[config.mk]
export PLATFORM = asap7
export DESIGN_NAME = psram_cmd_queue_flat
export DESIGN_NICKNAME = d
export VERILOG_FILES = /design/src/rtl/psram_cmd_queue_pkg.sv /design/src/rtl/psram_cmd_queue_if.sv /design/src/rtl/psram_cmd_queue_fifo.sv /design/src/rtl/psram_cmd_queue.sv /design/src/flat_wrapper.sv
export SDC_FILE = /design/constraint.sdc
export NUM_CORES = 1
export LEC_CHECK = 0
export BUFFER_PORTS_ARGS = -buffer_cell BUFx4_ASAP7_75t_R
export CELL_PAD_IN_SITES_DETAIL_PLACEMENT = 1
export CELL_PAD_IN_SITES_GLOBAL_PLACEMENT = 2
export CORE_AREA = 1.5 1.5 25.4 25.6
export CORNER = TC
export CTS_BUF_LIST = BUFx8_ASAP7_75t_R
export DETAILED_ROUTE_END_ITERATION = 7
export DIE_AREA = 0 0 26.9 27.1
export PLACE_DENSITY_LB_ADDON = 0.1
export RECOVER_POWER = 50
export SKIP_LAST_GASP = 1
export SYNTH_ARGS = -nofsm -noshare
export SYNTH_HDL_FRONTEND = slang
export SYNTH_SLANG_ARGS = --single-unit
[constraint.sdc]
# times in ps, capacitances in fF
create_clock -name clk100m -period 245 [get_ports clk100m]
set_input_delay 0 -clock clk100m [delete_from_list [all_inputs] [get_ports clk100m]]
set_output_delay 0 -clock clk100m [all_outputs]
set_load 5 [all_outputs]
[src/rtl/psram_cmd_queue_pkg.sv]
// Shared types for the PSRAM command queue: request entry, FSM states,
// and the controller address width.
package psram_pkg;

  localparam int PS_ADDR_W = 25;

  typedef struct packed {
    logic                 write;
    logic [PS_ADDR_W-1:0] addr;   // byte address bits [26:2]
    logic [31:0]          wdata;
    logic [3:0]           wbe;
  } psram_req_t;

  typedef enum logic {
    ST_IDLE,
    ST_WAIT_RD
  } psram_state_t;

endpackage

[src/rtl/psram_cmd_queue_if.sv]
// Client request/response port plus the ps_* controller command port.
// slave = queue side, master = client/controller model side.
interface psram_cmd_queue_if;
  import psram_pkg::*;

  logic                 req_valid;
  logic                 req_ready;
  logic                 req_write;
  logic [PS_ADDR_W-1:0] req_addr;
  logic [31:0]          req_wdata;
  logic [3:0]           req_wbe;

  logic                 rsp_valid;
  logic [31:0]          rsp_rdata;

  logic [PS_ADDR_W-1:0] ps_addr;
  logic                 ps_re;
  logic                 ps_we;
  logic                 ps_refresh;
  logic [31:0]          ps_wdata;
  logic [3:0]           ps_wbe;
  logic                 ps_cmdready;
  logic [31:0]          ps_rdata;
  logic                 ps_rdready;

  modport slave (
    input  req_valid, req_write, req_addr, req_wdata, req_wbe,
    input  ps_cmdready, ps_rdata, ps_rdready,
    output req_ready, rsp_valid, rsp_rdata,
    output ps_addr, ps_re, ps_we, ps_refresh, ps_wdata, ps_wbe
  );

  modport master (
    output req_valid, req_write, req_addr, req_wdata, req_wbe,
    output ps_cmdready, ps_rdata, ps_rdready,
    input  req_ready, rsp_valid, rsp_rdata,
    input  ps_addr, ps_re, ps_we, ps_refresh, ps_wdata, ps_wbe
  );

endinterface

[src/rtl/psram_cmd_queue_fifo.sv]
// Small in-order request FIFO. Flags derive from a registered occupancy
// count, so full never depends combinationally on a same-cycle pop.
// Head is read straight out of the storage registers.
module psram_req_fifo
  import psram_pkg::*;
#(
  parameter int DEPTH = 4
) (
  input  logic       clk100m,
  input  logic       phy_rst,
  input  logic       push,
  input  psram_req_t din,
  input  logic       pop,
  output psram_req_t head,
  output logic       empty,
  output logic       full
);

  localparam int AW = $clog2(DEPTH);

  psram_req_t      mem [DEPTH];
  logic [AW-1:0]   wr_ptr;
  logic [AW-1:0]   rd_ptr;
  logic [AW:0]     count;

  assign head  = mem[rd_ptr];
  assign empty = (count == '0);
  assign full  = (count == (AW+1)'(DEPTH));

  // storage write; contents are don't-care until count covers them
  always_ff @(posedge clk100m) begin
    if (push) mem[wr_ptr] <= din;
  end

  // pointers and occupancy; callers never push when full or pop when empty
  always_ff @(posedge clk100m or posedge phy_rst) begin
    if (phy_rst) begin
      wr_ptr <= '0;
      rd_ptr <= '0;
      count  <= '0;
    end else begin
      if (push) wr_ptr <= wr_ptr + 1'b1;
      if (pop)  rd_ptr <= rd_ptr + 1'b1;
      if (push && !pop)      count <= count + 1'b1;
      else if (pop && !push) count <= count - 1'b1;
    end
  end

endmodule

[src/rtl/psram_cmd_queue.sv]
// PSRAM request queue and refresh scheduler.
// Buffers client requests, issues them in order on ps_*, tracks one
// outstanding read and returns its data as a one-cycle pulse.
// Build option: define PSRAM_CMDQ_REFRESH_EN to include the periodic
// refresh counter, pending count and sticky refresh_overrun.
module psram_cmd_queue
  import psram_pkg::*;
#(
  parameter int DEPTH        = 4,
  parameter int REFI_CYCLES  = 780,
  parameter int MAX_POSTPONE = 8
) (
  input  logic               clk100m,
  input  logic               phy_rst,
  psram_cmd_queue_if.slave   bus,
  output logic               refresh_overrun
);

  psram_req_t   enq_req;
  psram_req_t   head;
  psram_state_t state;
  logic         fifo_full;
  logic         fifo_empty;
  logic         push;
  logic         pop;
  logic         accept;
  logic         ref_pend;
  logic         rd_prev;
  logic         rd_rise;

  assign enq_req = '{write: bus.req_write, addr: bus.req_addr,
                     wdata: bus.req_wdata, wbe: bus.req_wbe};

  assign bus.req_ready = ~fifo_full;
  assign push          = bus.req_valid & ~fifo_full;
  assign accept        = bus.ps_cmdready & (bus.ps_re | bus.ps_we | bus.ps_refresh);
  assign pop           = accept & (bus.ps_re | bus.ps_we);
  assign rd_rise       = bus.ps_rdready & ~rd_prev;

  psram_req_fifo #(.DEPTH(DEPTH)) u_fifo (
    .clk100m (clk100m),
    .phy_rst (phy_rst),
    .push    (push),
    .din     (enq_req),
    .pop     (pop),
    .head    (head),
    .empty   (fifo_empty),
    .full    (fifo_full)
  );

  // command decode: refresh beats the FIFO head; nothing issued while a read is in flight
  always_comb begin
    bus.ps_re      = 1'b0;
    bus.ps_we      = 1'b0;
    bus.ps_refresh = 1'b0;
    bus.ps_addr    = '0;
    bus.ps_wdata   = '0;
    bus.ps_wbe     = '0;
    if (state == ST_IDLE) begin
      if (ref_pend) begin
        bus.ps_refresh = 1'b1;
      end else if (!fifo_empty) begin
        bus.ps_re    = ~head.write;
        bus.ps_we    = head.write;
        bus.ps_addr  = head.addr;
        bus.ps_wdata = head.wdata;
        bus.ps_wbe   = head.wbe;
      end
    end
  end

  // issue FSM and read-return capture; ps_rdready edges outside WAIT_RD are ignored
  always_ff @(posedge clk100m or posedge phy_rst) begin
    if (phy_rst) begin
      state         <= ST_IDLE;
      rd_prev       <= 1'b0;
      bus.rsp_valid <= 1'b0;
      bus.rsp_rdata <= '0;
    end else begin
      rd_prev       <= bus.ps_rdready;
      bus.rsp_valid <= 1'b0;
      case (state)
        ST_IDLE: begin
          if (accept && bus.ps_re) state <= ST_WAIT_RD;
        end
        ST_WAIT_RD: begin
          if (rd_rise) begin
            state         <= ST_IDLE;
            bus.rsp_valid <= 1'b1;
            bus.rsp_rdata <= bus.ps_rdata;
          end
        end
        default: state <= ST_IDLE;
      endcase
    end
  end

`ifdef PSRAM_CMDQ_REFRESH_EN
  localparam int RW = (REFI_CYCLES > 1) ? $clog2(REFI_CYCLES) : 1;
  localparam int PW = $clog2(MAX_POSTPONE + 2);
  localparam logic [RW-1:0] REFI_RELOAD = RW'(REFI_CYCLES - 1);
  localparam logic [PW-1:0] PEND_MAX    = PW'(MAX_POSTPONE + 1);

  logic [RW-1:0] refi_cnt;
  logic [PW-1:0] pend;
  logic [PW-1:0] pend_nxt;
  logic          refi_tick;
  logic          ref_acc;

  assign refi_tick = (refi_cnt == '0);
  assign ref_acc   = accept & bus.ps_refresh;
  assign ref_pend  = (pend != '0);

  // pending count: a tick and an accept in the same cycle cancel out
  always_comb begin
    pend_nxt = pend;
    if (refi_tick && !ref_acc && pend != PEND_MAX) pend_nxt = pend + 1'b1;
    else if (ref_acc && !refi_tick)                pend_nxt = pend - 1'b1;
  end

  // refresh interval down-counter
  always_ff @(posedge clk100m or posedge phy_rst) begin
    if (phy_rst) refi_cnt <= REFI_RELOAD;
    else         refi_cnt <= refi_tick ? REFI_RELOAD : refi_cnt - 1'b1;
  end

  // pending refreshes and sticky overrun flag
  always_ff @(posedge clk100m or posedge phy_rst) begin
    if (phy_rst) begin
      pend            <= '0;
      refresh_overrun <= 1'b0;
    end else begin
      pend <= pend_nxt;
      if (pend_nxt == PEND_MAX) refresh_overrun <= 1'b1;
    end
  end
`else
  logic unused_refresh_cfg;

  assign ref_pend           = 1'b0;
  assign refresh_overrun    = 1'b0;
  assign unused_refresh_cfg = ^{REFI_CYCLES, MAX_POSTPONE};
`endif

endmodule
[src/flat_wrapper.sv]
// flat-port wrapper written by rule: the top's interface ports become plain ports
module psram_cmd_queue_flat import psram_pkg::*;
#(
  parameter int DEPTH        = 4,
  parameter int REFI_CYCLES  = 780,
  parameter int MAX_POSTPONE = 8
)
  (clk100m, phy_rst, refresh_overrun, bus_req_valid, bus_req_write, bus_req_addr, bus_req_wdata, bus_req_wbe, bus_ps_cmdready, bus_ps_rdata, bus_ps_rdready, bus_req_ready, bus_rsp_valid, bus_rsp_rdata, bus_ps_addr, bus_ps_re, bus_ps_we, bus_ps_refresh, bus_ps_wdata, bus_ps_wbe);
  psram_cmd_queue_if bus_i ();
  input  logic clk100m;
  input  logic phy_rst;
  output logic refresh_overrun;
  input wire logic [$bits(bus_i.req_valid)-1:0] bus_req_valid;
  input wire logic [$bits(bus_i.req_write)-1:0] bus_req_write;
  input wire logic [$bits(bus_i.req_addr)-1:0] bus_req_addr;
  input wire logic [$bits(bus_i.req_wdata)-1:0] bus_req_wdata;
  input wire logic [$bits(bus_i.req_wbe)-1:0] bus_req_wbe;
  input wire logic [$bits(bus_i.ps_cmdready)-1:0] bus_ps_cmdready;
  input wire logic [$bits(bus_i.ps_rdata)-1:0] bus_ps_rdata;
  input wire logic [$bits(bus_i.ps_rdready)-1:0] bus_ps_rdready;
  output wire logic [$bits(bus_i.req_ready)-1:0] bus_req_ready;
  output wire logic [$bits(bus_i.rsp_valid)-1:0] bus_rsp_valid;
  output wire logic [$bits(bus_i.rsp_rdata)-1:0] bus_rsp_rdata;
  output wire logic [$bits(bus_i.ps_addr)-1:0] bus_ps_addr;
  output wire logic [$bits(bus_i.ps_re)-1:0] bus_ps_re;
  output wire logic [$bits(bus_i.ps_we)-1:0] bus_ps_we;
  output wire logic [$bits(bus_i.ps_refresh)-1:0] bus_ps_refresh;
  output wire logic [$bits(bus_i.ps_wdata)-1:0] bus_ps_wdata;
  output wire logic [$bits(bus_i.ps_wbe)-1:0] bus_ps_wbe;
  assign bus_i.req_valid = bus_req_valid;
  assign bus_i.req_write = bus_req_write;
  assign bus_i.req_addr = bus_req_addr;
  assign bus_i.req_wdata = bus_req_wdata;
  assign bus_i.req_wbe = bus_req_wbe;
  assign bus_i.ps_cmdready = bus_ps_cmdready;
  assign bus_i.ps_rdata = bus_ps_rdata;
  assign bus_i.ps_rdready = bus_ps_rdready;
  assign bus_req_ready = bus_i.req_ready;
  assign bus_rsp_valid = bus_i.rsp_valid;
  assign bus_rsp_rdata = bus_i.rsp_rdata;
  assign bus_ps_addr = bus_i.ps_addr;
  assign bus_ps_re = bus_i.ps_re;
  assign bus_ps_we = bus_i.ps_we;
  assign bus_ps_refresh = bus_i.ps_refresh;
  assign bus_ps_wdata = bus_i.ps_wdata;
  assign bus_ps_wbe = bus_i.ps_wbe;
  psram_cmd_queue #(.DEPTH(DEPTH), .REFI_CYCLES(REFI_CYCLES), .MAX_POSTPONE(MAX_POSTPONE)) u_core (.clk100m(clk100m), .phy_rst(phy_rst), .bus(bus_i), .refresh_overrun(refresh_overrun));
endmodule
==> results of run 1 <==
## cell type report
cell class / count / area (sq um) / area share (%)
Clock inverter: 21 / 0.9331 / 0.3525
Clock buffer: 42 / 7.348 / 2.776
Timing Repair Buffer: 665 / 63.82 / 24.11
Tie cell: 44 / 1.925 / 0.7270
Multi-Input combinational cell: 909 / 89.91 / 33.96
Inverter: 169 / 7.436 / 2.809
Tap cell: 176 / 5.132 / 1.939
Sequential cell: 290 / 88.24 / 33.33
## critical path, delay by kind of cell (launching register included)
family / cells / cell delay [ps]
AO/OA/AOI/OAI: 2 / 62
buffers and inverters: 4 / 107
flip-flops: 1 / 59
AND/OR/NAND/NOR: 1 / 9
## routing by layer
layer | vias to the layer above | GRT usage, %
M1 | 6188 | -
M2 | 8844 | 19.18
M7 | - | 0
M4 | 198 | 2.107
M5 | 0 | 2.132
M3 | 575 | 18.75
M6 | 0 | 0
## Yosys cell counts, types with 4 or more instances
cell | n | area share [%]
AND2x2 | 4 | 0.18
AND3x1 | 64 | 2.8
AO21x1 | 122 | 5.4
AO21x2 | 130 | 6.7
AOI21x1 | 62 | 3.7
BUFx12f | 12 | 1.6
BUFx2 | 74 | 2.7
BUFx3 | 28 | 1.2
BUFx6f | 13 | 0.96
DFFASRHQNx1 | 42 | 8.1
DFFHQNx1 | 248 | 37
INVx1 | 169 | 3.7
NAND2x1 | 126 | 5.6
NOR2x1 | 128 | 5.7
OA211x2 | 128 | 7.6
OA21x2 | 96 | 5.0
OR3x1 | 34 | 1.5
XNOR2x2 | 4 | 0.32
## registers in the layout, indices dropped and copies added, names as in the netlist
signal and cells:
u_core.bus.rsp_rdata 32, u_core.u_fifo.mem 248, u_core.state 1, u_core.u_fifo.wr_ptr 2, u_core.u_fifo.count 3, u_core.u_fifo.rd_ptr 2
u_core.rd_prev 1, u_core.bus.rsp_valid 1
## cell families (layout without fill, tap and decap cells)
kind of cell / after synthesis / after routing / share of synthesized area, %
AOI/OAI and AO/OA: 542 / 542 / 28.53
and+or+nand+nor: 363 / 363 / 16.19
buffers and inverters: 296 / 897 / 10.26
DFF: 290 / 290 / 44.64
xor gates and xnor gates: 4 / 4 / 0.3246
other: 2 / 44 / 0.04426
## final timing paths
kind                                                      from                                   end  depth (start not counted)
setup / recovery           u_core.u_fifo.rd_ptr[0]$_DFFE_PP0P_                      bus_ps_wdata[14]                          7
hold / removal                                  bus_req_wbe[1]     u_core.u_fifo.mem[3][1]$_DFFE_PP_                          5
min in group asynchronous                              phy_rst  u_core.bus.rsp_rdata[28]$_DFFE_PP0P_                          6
max in group asynchronous                              phy_rst   u_core.bus.rsp_rdata[9]$_DFFE_PP0P_                          6
hold reg to reg             u_core.u_fifo.mem[1][61]$_DFFE_PP_    u_core.u_fifo.mem[1][61]$_DFFE_PP_                          2
setup reg to reg            u_core.u_fifo.count[0]$_DFFE_PP0P_    u_core.u_fifo.mem[2][24]$_DFFE_PP_                          7
## power by group
| group | total (mW) | internal, mW | leakage (nW) | switching, mW |
|---|---|---|---|---|
| Sequential | 3.14 | 2.69 | 64.7 | 0.455 |
| Combinational | 5.43 | 2.80 | 164 | 2.63 |
| Clock | 1.11 | 0.593 | 10.6 | 0.514 |
## stage by stage
step	cell area (sq um)	std cells	hold slack, ps	util (%)
after floorplan	199.7	1539	-10.38	-
after global placement	221.3	1859	13.71	39.02
after global routing	264.7	2316	-0.1289	46.68
final	264.7	2316	4.869	46.68
after detailed placement	221.3	1859	13.93	39.02
after CTS	256.3	2275	0.01563	45.20
## what timing repair did
item                                   CTS  global route
setup endpoints to repair              146           250
pin swaps                                0            13
cloned                                   0            21
setup buffers                            1            17
hold buffers                           352             3
endpoints found under the hold margin  332             3
gates resized for setup                 15            70
==> impl_results.md, run 1 <==
* CTS root buffer: BUFx8
* Commonest non-fill, non-tap cell in the layout: BUFx2
* Crit-path slowest cell: DFFASRHQNx1
* P_leak at 238.8 nW
* Power Total at 9.678 mW
* Max cap viols at 0
* Netlist Area Pre-Place at 197.6 sq um
* WL final at 5.745 mm
* Syn Area/Cell at 0.1320 sq um
* Drt drc at 0
* Wl on M2 at 2.366 mm
* Total GRT Usage at 8.726%
* Reg2Reg Setup Slack at -30 ps
* Crit path top cell by count: BUFx6f
* Fin crit share at 134.8%
* Worst skew pair latency at 84 ps
* Initial core utilization at 34.85%
* Core area at 567.1 sq um
* Status: complete, but fails checks
* Synth Flop Type: DFFHQNx1
* Final setup margin at -85.23 ps
* # nets final at 2217
* Ports at 198
* Cells along the critical path: BUFx6f > BUFx10 > BUFx6f > NAND2x1 > OA211x2 > OA21x2 > BUFx4
* Detailed Route Iter0 Violations at 268
* Pwr Density at 36560 mW/mm^2
* Max Fclk at 3.028 GHz
* Via Count at 15810
* Pins over their slew limit at 0
* Post-DRT Antenna Nets at 0
* Minimum clock period at 330.2 ps
* Hold Crit Class: in -> reg
* Fill cells at 3773
* Crit path capture type: output pin
* Max_slew headroom at 34.13%
* Yosys warnings at 1
* Pre-CTS setup slack at -10.20 ps
* Maximum net fanout on the critical path at 8
* Slew of the pin with the lowest slew margin at 210.8 ps
* CP Launch Type: flop
* Number of cells produced by synthesis at 1497
* Final hold vios at 0
* Peak supply drop at 10360 uV
* Arrival @ worst endpoint at 330 ps
* WP data required at 245 ps
* Die ar. at 729.0 sq um
* Dpl hpwl at 3.339 mm
* Violated checks: negative setup slack
* WL/cell at 2.481 um
* M3 wire length at 2.875 mm
* RSZ-0062 raised after global routing: true
* # rows at 88
* Register area share after synthesis at 44.64%
* Vias in the first global route at 15050
* CTS HTree Levels at 2
* RePlAce Congestion at 0.5319
* Synth unique cells at 28
* M4 WL at 304 um
* Proportion of layout cells with a drive suffix above 1 at 51.03%
* Worst-path clk slew at 15 ps
* Final Skew at 5.775 ps
* First-pass GRT wire length at 8.180 mm
* Die width at 26.90 um
* Largest net degree at the start of global routing at 50
* CTS buffer count at 39
* 1st-pass router iterations at 3
* Overflow after GRT at 0
* Ys async rst share at 14.48%
* CTS Buffer Depth at 3
* Clock sink total at 290
* CTS tree: built
* Antenna diodes at 0
* Commonest non-fill, non-tap cells in the layout: BUFx2, DFFHQNx1, BUFx4
* Crit Path Class: reg -> out
* Number of port buffers at 195
* Setup TNS at -8949 ps
* Seq cells post-synth at 290
* DR top layer: M5
* Synth-to-Final Area Change at 33.95%
* Slowest stage delay, CP at 59 ps
* Final Setup Violations at 298
* Chip height at 27.10 um
* Vias per std cell at 6.824
No activity file was read; power rests on OpenSTA's default activity.
==> inputs of run 2 (changes only) <==
CORE_AREA = 1.5 1.5 25.7 25.9   (was 1.5 1.5 25.4 25.6)
DIE_AREA = 0 0 27.2 27.4   (was 0 0 26.9 27.1)
SYNTH_HIERARCHICAL = 1   (was default)
SYNTH_MINIMUM_KEEP_SIZE = 0   (was default)
==> run 2 against run 1 <==
Compared with the run above: core utilization is 2.4 points higher; non-clock buffer count is 22 higher; critical path type unchanged; combinational power is 11% higher; design area is 7.5% higher; first-iteration DRC count fell by 2.2%; highest routed layer unchanged; critical endpoint is now bus_ps_wdata[0]; largest power group unchanged; the flow still finishes with violations (negative setup slack).
==> impl_results.md, run 2 <==
* Arrival @ worst endpoint at 342 ps (+11 ps)
* Violated checks: negative setup slack
* RSZ-0062 raised after global routing: true
* Worst reg2reg path endpoint: u_core/u_fifo/mem[2][6]$_DFFE_PP_
* Clock sink total at 290 (unchanged)
* Syn Area/Cell at 0.1360 sq um (+3.0%)
* Worst hold slack at 4.442 ps (-0.4271 ps)
* Number of port buffers at 195 (unchanged)
* CTS root buffer: BUFx8
* Power Total at 10.63 mW (+9.8%)
* P_leak at 270.5 nW (+13%)
* Crit Path Class: reg -> out
* Max_slew headroom at 43.60% (+9.5 points)
* Peak supply drop at 8639 uV (-17%)
* Compound-cell area share of the yosys netlist at 24.05% (-4.5 points)
* Max cap viols at 0 (unchanged)
* Crit path top cell by count: BUFx6f
* Ports at 198 (unchanged)
* Commonest non-fill, non-tap cell in the layout: BUFx2
* Slew of the pin with the lowest slew margin at 180.5 ps (-30.32 ps)
* Register area share after synthesis at 43.69% (-0.95 points)
* Pwr Density at 37330 mW/mm^2 (+2.1%)
* Reg2Reg Setup Slack at -26 ps (+4 ps)
* Synth top area cells: DFFHQNx1, AO21x2, NOR2x1, DFFASRHQNx1, AO21x1
* First-pass GRT wire length at 8.261 mm (+0.99%)
* Vias per std cell at 6.592 (-3.4%)
* Ys async rst share at 14.48% (unchanged)
* Synth unique cells at 27 (-3.6%)
* Synth Flop Type: DFFHQNx1
* CTS Buffer Depth at 3 (unchanged)
* Seq cells post-synth at 290 (unchanged)
* Final Skew at 5.117 ps (-0.6581 ps)
* Fin crit share at 139.5% (+4.7 points)
* CP Launch Type: flop
* Initial core utilization at 34.82% (about the same)
* Chip height at 27.40 um (+1.1%)
* Simple-Gate Fraction of Synth Area at 21.04% (+4.8 points)
* RR Startpoint: u_core/u_fifo/count[2]$_DFFE_PP0P_
* Crit path capture type: output pin
* Commonest non-fill, non-tap cells in the layout: BUFx2, DFFHQNx1, AO21x2
* Largest net degree at the start of global routing at 65 (+30%)
* WP data required at 245 ps (about the same)
* Die width at 27.20 um (+1.1%)
* Top flop regs: u_core/u_fifo/mem x248, u_core/bus.rsp_rdata x32, u_core/u_fifo/count x3
* Worst skew pair latency at 83 ps (about the same)
* Max FFs per register at 248 (unchanged)
* Largest area contributor in the netlist: DFFHQNx1
* Final hold vios at 0 (unchanged)
* Status: complete, but fails checks
* Netlist Area Pre-Place at 202.0 sq um (+2.2%)
* Cells along the critical path: BUFx6f > BUFx6f > NAND2x1 > OA211x2 > AO21x1 > AND3x1 > BUFx4
* Post-DRT Antenna Nets at 0 (unchanged)
* Proportion of layout cells with a drive suffix above 1 at 62.23% (+11 points)
* Hold Crit Class: in -> reg
* Final Setup Violations at 317 (+6.4%)
* Yosys warnings at 34 (+33)
* CTS tree: built
* WL/cell at 2.372 um (-4.4%)
* Pins over their slew limit at 0 (unchanged)
* Final setup margin at -96.70 ps (-11.48 ps)
* R2R depth at 9 (+2)
* RePlAce Congestion at 0.5389 (+1.3%)
* Worst-path clk slew at 14 ps (about the same)
* Pre-CTS setup slack at -25.80 ps (-15.60 ps)
* Number of cells produced by synthesis at 1485 (-0.80%)
* Adder-cell share of the synthesized area at 0% (unchanged)
* Dpl hpwl at 3.248 mm (-2.7%)
* # nets final at 2230 (+0.59%)
* # rows at 89 (+1.1%)
* Maximum net fanout on the critical path at 17 (+9)
* Largest family of logic cells by synthesized area: compound AO/OA/AOI/OAI gates
* Overflow after GRT at 0 (unchanged)
* Synth-to-Final Area Change at 40.96%
* Post-synthesis xor/xnor area fraction at 0.5559% (+0.23 points)
* Drt drc at 0 (unchanged)
* Most flop-heavy register: u_core/u_fifo/mem
* Vias in the first global route at 15030 (-0.10%)
* CTS HTree Levels at 2 (unchanged)
* CTS buffer count at 39 (unchanged)
* Minimum clock period at 341.7 ps (+11.48 ps)
* Fill cells at 3747 (-0.69%)
* Via Count at 15400 (-2.6%)
* Total GRT Usage at 8.641% (-0.085 points)
* Slowest stage delay, CP at 68 ps (+9 ps)
* Max Fclk at 2.927 GHz (-3.4%)
* Post-synth top area share at 35.81% (-0.78 points)
* WL final at 5.540 mm (-3.6%)
* 1st-pass router iterations at 4 (+1)
* Die ar. at 745.3 sq um (+2.2%)
* Detailed Route Iter0 Violations at 262 (-2.2%)
* Core area at 580.0 sq um (+2.3%)
* Top cells by count, synth: NOR2x1, DFFHQNx1, AO21x2
* Cell with the most instances after synthesis: NOR2x1
* Antenna diodes at 0 (unchanged)
* Worst setup path end: bus_ps_wdata[0]
* Worst Setup SP: u_core/u_fifo/rd_ptr[0]$_DFFE_PP0P_
* Crit-path slowest cell: DFFASRHQNx1
## run 2: worst min-delay path by stage
stage	to	from	slack, ps	cells past startpoint
2_1_floorplan	u_core/rd_prev$_DFF_PP0_	bus_ps_rdready	-10	0
6_report	u_core/u_fifo/mem[2][50]$_DFFE_PP_	bus_req_addr[14]	4	5
5_1_grt	u_core/u_fifo/mem[2][44]$_DFFE_PP_	bus_req_addr[8]	0.2	5
4_1_cts	u_core/u_fifo/mem[1][16]$_DFFE_PP_	bus_req_wdata[12]	0.01	5
3_5_place_dp	u_core/rd_prev$_DFF_PP0_	bus_ps_rdready	15	1
3_3_place_gp	u_core/rd_prev$_DFF_PP0_	bus_ps_rdready	15	1
## run 2: report_power, final
| part | switching, mW | total [mW] | internal, mW |
|---|---|---|---|
| Sequential | 0.675 | 3.40 | 2.72 |
| Clock | 0.524 | 1.22 | 0.701 |
| Combinational | 2.71 | 6.01 | 3.30 |
| Total | 3.91 | 10.6 | 6.72 |
## run 2: cell type report
class	count	area, sq um	share of cell area, %
clock buffers	50	8.748	3.073
inverters	108	4.884	1.716
flip-flops and latches	290	88.24	30.99
clock inverters	18	0.8456	0.2970
multi-input cells	961	104.1	36.58
repair buffers	687	70.71	24.84
tie cells	44	1.925	0.6760
well taps	178	5.190	1.823
## run 2: worst max-delay path: cells and delay by family, from the launching register on
family                 cells  cell delay (ps)
AOI/OAI and AO/OA          2               45
buffers and inverters      3               91
DFF                        1               68
and+or+nand+nor            2               43
## run 2: what timing repair did
action	CTS	global route
gates resized for setup	211	132
endpoints found under the setup margin	309	315
hold endpoints to repair	326	7
hold buffers	335	4
cloned	25	12
pin swaps	1	2
setup buffers	9	6
## run 2: cell families (layout without fill, tap and decap cells)
logic type	after synthesis	count (layout)
other	3	44
flip-flops	290	290
buffers and inverters	231	863
AO/OA/AOI/OAI	470	470
XOR/XNOR	7	7
AND/OR/NAND/NOR	484	484
## run 2: through the flow
step	area [sq um]	TNS [ps]	std cells	util, %
after global routing	284.7	-12921	2336	49.08
after global placement	224.9	-4527	1877	38.78
after floorplan	204.5	-10481	1526	-
after detailed placement	224.9	-4828	1877	38.78
final	284.7	-10454	2336	49.08
after CTS	274.9	-9523	2314	47.39
## run 2: per-layer routing
metal / track usage, % / vias to the layer above / wire length, um
M1: - / 6133 / -
M2: 19.90 / 8661 / 2346
M3: 17.83 / 442 / 2734
M4: 1.855 / 164 / 265
M5: 2.333 / 0 / 195
M6: 0 / 0 / 0
M7: 0 / - / 0
==> inputs of run 3 (changes only) <==
TNS_END_PERCENT = 50   (was default)
clock period = 440 ps   (was 245 ps; I/O delays follow)
==> run 3 against run 2 <==
Compared with the run above: the run now ends clean; core utilization fell by 5.6 points; clock-buffer cell count did not move; register-to-register slack improved by 51 ps; design area fell by 11%; setup slack improved by 120 ps; via count fell by 4.2%; flip-flop and latch count did not move; critical endpoint is now u_core/u_fifo/mem[3][12]$_DFFE_PP_; clock power fell by 44%; largest power group unchanged; non-clock buffer count fell by 79; sequential power fell by 47%; critical path depth rose by 1; global-route usage fell by 0.57 points.
==> impl_results.md, run 3 (synthesized netlist as in run 2, its figures left out) <==
* Crit path max-delay family: buffers and inverters
* Final Skew at 4.497 ps (-0.6207 ps)
* Top flop regs: u_core/u_fifo/mem x248, u_core/bus.rsp_rdata x32, u_core/u_fifo/count x3
* Final Non-Filler Cells at 2256 (-3.4%)
* Post-DRT Antenna Nets at 0 (unchanged)
* Dpl hpwl at 2.812 mm (-13%)
* Worst skew pair latency at 83 ps (about the same)
* Minimum clock period at 415.5 ps
* Die ar. at 745.3 sq um (unchanged)
* RePlAce Congestion at 0.5253 (-2.5%)
* CTS root buffer: BUFx8
* Fin crit share at 94.43%
* Pwr Density at 21160 mW/mm^2 (-43%)
* Max FFs per register at 248 (unchanged)
* Maximum net fanout on the critical path at 84 (+67)
* Slowest stage delay, CP at 115 ps (+47 ps)
* Crit Path Class: reg -> reg
* WL final at 5.085 mm (-8.2%)
* WP data required at 518 ps (+273 ps)
* Most flop-heavy register: u_core/u_fifo/mem
* Crit path capture type: flop
* CP Launch Type: flop
* Drt drc at 0 (unchanged)
* P_leak at 212.4 nW (-21%)
* # rows at 89 (unchanged)
* Hold Crit Class: in -> reg
* Largest net degree at the start of global routing at 109 (+68%)
* Util after Layout at 43.51% (-5.6 points)
* Worst-path clk slew at 15 ps (about the same)
* Ports at 198 (unchanged)
* First-pass GRT wire length at 7.812 mm (-5.4%)
* CTS buffer count at 39 (unchanged)
* Arrival @ worst endpoint at 493 ps (+152 ps)
* Clock sink total at 290 (unchanged)
* Non-Filler Cell Area, Final at 252.4 sq um (-11%)
* Hold path endpoint: u_core/u_fifo/mem[0][43]$_DFFE_PP_
* Initial core utilization at 34.82% (unchanged)
* Final Setup Violations at 0 (-100%)
* Placed Area at 214.7 sq um (-4.6%)
* Core area at 580.0 sq um (unchanged)
* Proportion of layout cells with a drive suffix above 1 at 50.91% (-11 points)
* CTS Buffer Depth at 3 (unchanged)
* CTS HTree Levels at 2 (unchanged)
* Worst hold slack at 5.370 ps (+0.9280 ps)
* RR Startpoint: u_core/u_fifo/count[0]$_DFFE_PP0P_
* Synth-to-Final Area Change at 24.95%
* Max cap viols at 0 (unchanged)
* WL/cell at 2.254 um (-5.0%)
* R2R depth at 8 (-1)
* Pins over their slew limit at 0 (unchanged)
* Hold Crit Start: bus_req_addr[7]
* Placed insts at 1796 (-4.3%)
* CTS tree: built
* Cells along the critical path: AND3x1 > INVx1 > AND2x2 > AND3x1 > BUFx3 > NOR2x1 > AO21x2 > BUFx2
* RSZ-0062 raised after global routing: false
* Setup TNS at 0 ps (+10454 ps)
* Power Total at 5.340 mW (-50%)
* Slew of the pin with the lowest slew margin at 285.1 ps (+104.6 ps)
* Worst reg2reg path endpoint: u_core/u_fifo/mem[3][12]$_DFFE_PP_
* Max_slew headroom at 10.91% (-33 points)
* Die width at 27.20 um (unchanged)
* Worst Hold Depth at 5 (unchanged)
* Final hold vios at 0 (unchanged)
* Via Count at 14750 (-4.2%)
* Reg2Reg Setup Slack at 24 ps (+51 ps)
* Pre-CTS setup slack at 118.6 ps (+144.4 ps)
* Status: finished, final reports clean
* Vias per std cell at 6.538 (-0.83%)
* Number of port buffers at 195 (unchanged)
* Overflow after GRT at 0 (unchanged)
* Antenna diodes at 0 (unchanged)
* Total GRT Usage at 8.075% (-0.57 points)
* Vias in the first global route at 14790 (-1.6%)
* Crit-path slowest cell: BUFx3
* Commonest non-fill, non-tap cell in the layout: BUFx2
* Detailed Route Iter0 Violations at 190 (-27%)
* # nets final at 2151 (-3.5%)
* Chip height at 27.40 um (unchanged)
* Max Fclk at 2.407 GHz
* 1st-pass router iterations at 4 (unchanged)
* Crit path top cell by count: AND3x1
* Final setup margin at 24.50 ps (+121.2 ps)
* WP buf/inv at 3 (unchanged)
* Peak supply drop at 5561 uV (-36%)
* Commonest non-fill, non-tap cells in the layout: BUFx2, NOR2x1, DFFHQNx1
-- run 3: changes by cell type in the layout (fill, tap and decap cells not counted), sizes merged --
| cell | delta |
|---|---|
| INV | -1 |
| BUF | -79 |
-- run 3: final cells by class --
class                   count  area [sq um]
fillers                  3771         327.7
multi-input cells         961         92.12
flip-flops and latches    290         88.24
repair buffers            608         50.61
clock buffers              50         8.748
well taps                 178         5.190
inverters                 108         4.782
tie cells                  44         1.925
clock inverters            17        0.7436
-- run 3: how the worst max path moves through the flow --
stage,startpoint,to,slack [ps],cells after the start
2_1_floorplan,u_core/u_fifo/count[0]$_DFFE_PP0P_,u_core/u_fifo/mem[0][0]$_DFFE_PP_,139,9
5_1_grt,u_core/u_fifo/count[0]$_DFFE_PP0P_,u_core/u_fifo/mem[3][7]$_DFFE_PP_,15,8
3_5_place_dp,u_core/u_fifo/count[0]$_DFFE_PP0P_,u_core/u_fifo/mem[3][46]$_DFFE_PP_,119,6
3_3_place_gp,u_core/u_fifo/count[0]$_DFFE_PP0P_,u_core/u_fifo/mem[3][46]$_DFFE_PP_,123,6
4_1_cts,u_core/u_fifo/rd_ptr[0]$_DFFE_PP0P_,bus_ps_re,35,7
6_report,u_core/u_fifo/count[0]$_DFFE_PP0P_,u_core/u_fifo/mem[3][12]$_DFFE_PP_,24,8
-- run 3: worst register-to-register path, stage by stage (launching register included) --
cell	delay (ps)
DFFASRHQNx1	78
AND3x1	27
INVx1	10
AND2x2	30
AND3x1	33
BUFx3	115
NOR2x1	64
AO21x2	32
BUFx2	21
-- run 3: routing by layer --
| metal | wire length, um | GRT usage [%] |
|---|---|---|
| M2 | 2244 | 18.93 |
| M3 | 2358 | 16.01 |
| M4 | 293 | 2.036 |
| M5 | 188 | 2.376 |
| M6 | 0 | 0 |
| M7 | 0 | 0 |
-- run 3: power by group --
part	switching [mW]	internal (mW)
Combinational	1.36	1.50
Clock	0.290	0.389
Sequential	0.283	1.51
Total	1.94	3.40
-- run 3: what timing repair did --
action / CTS / global route
resized for setup: 0 / 0
hold endpoints to repair: 328 / 11
endpoints found under the setup margin: 0 / 0
setup buffers: 0 / 0
hold buffers: 373 / 20
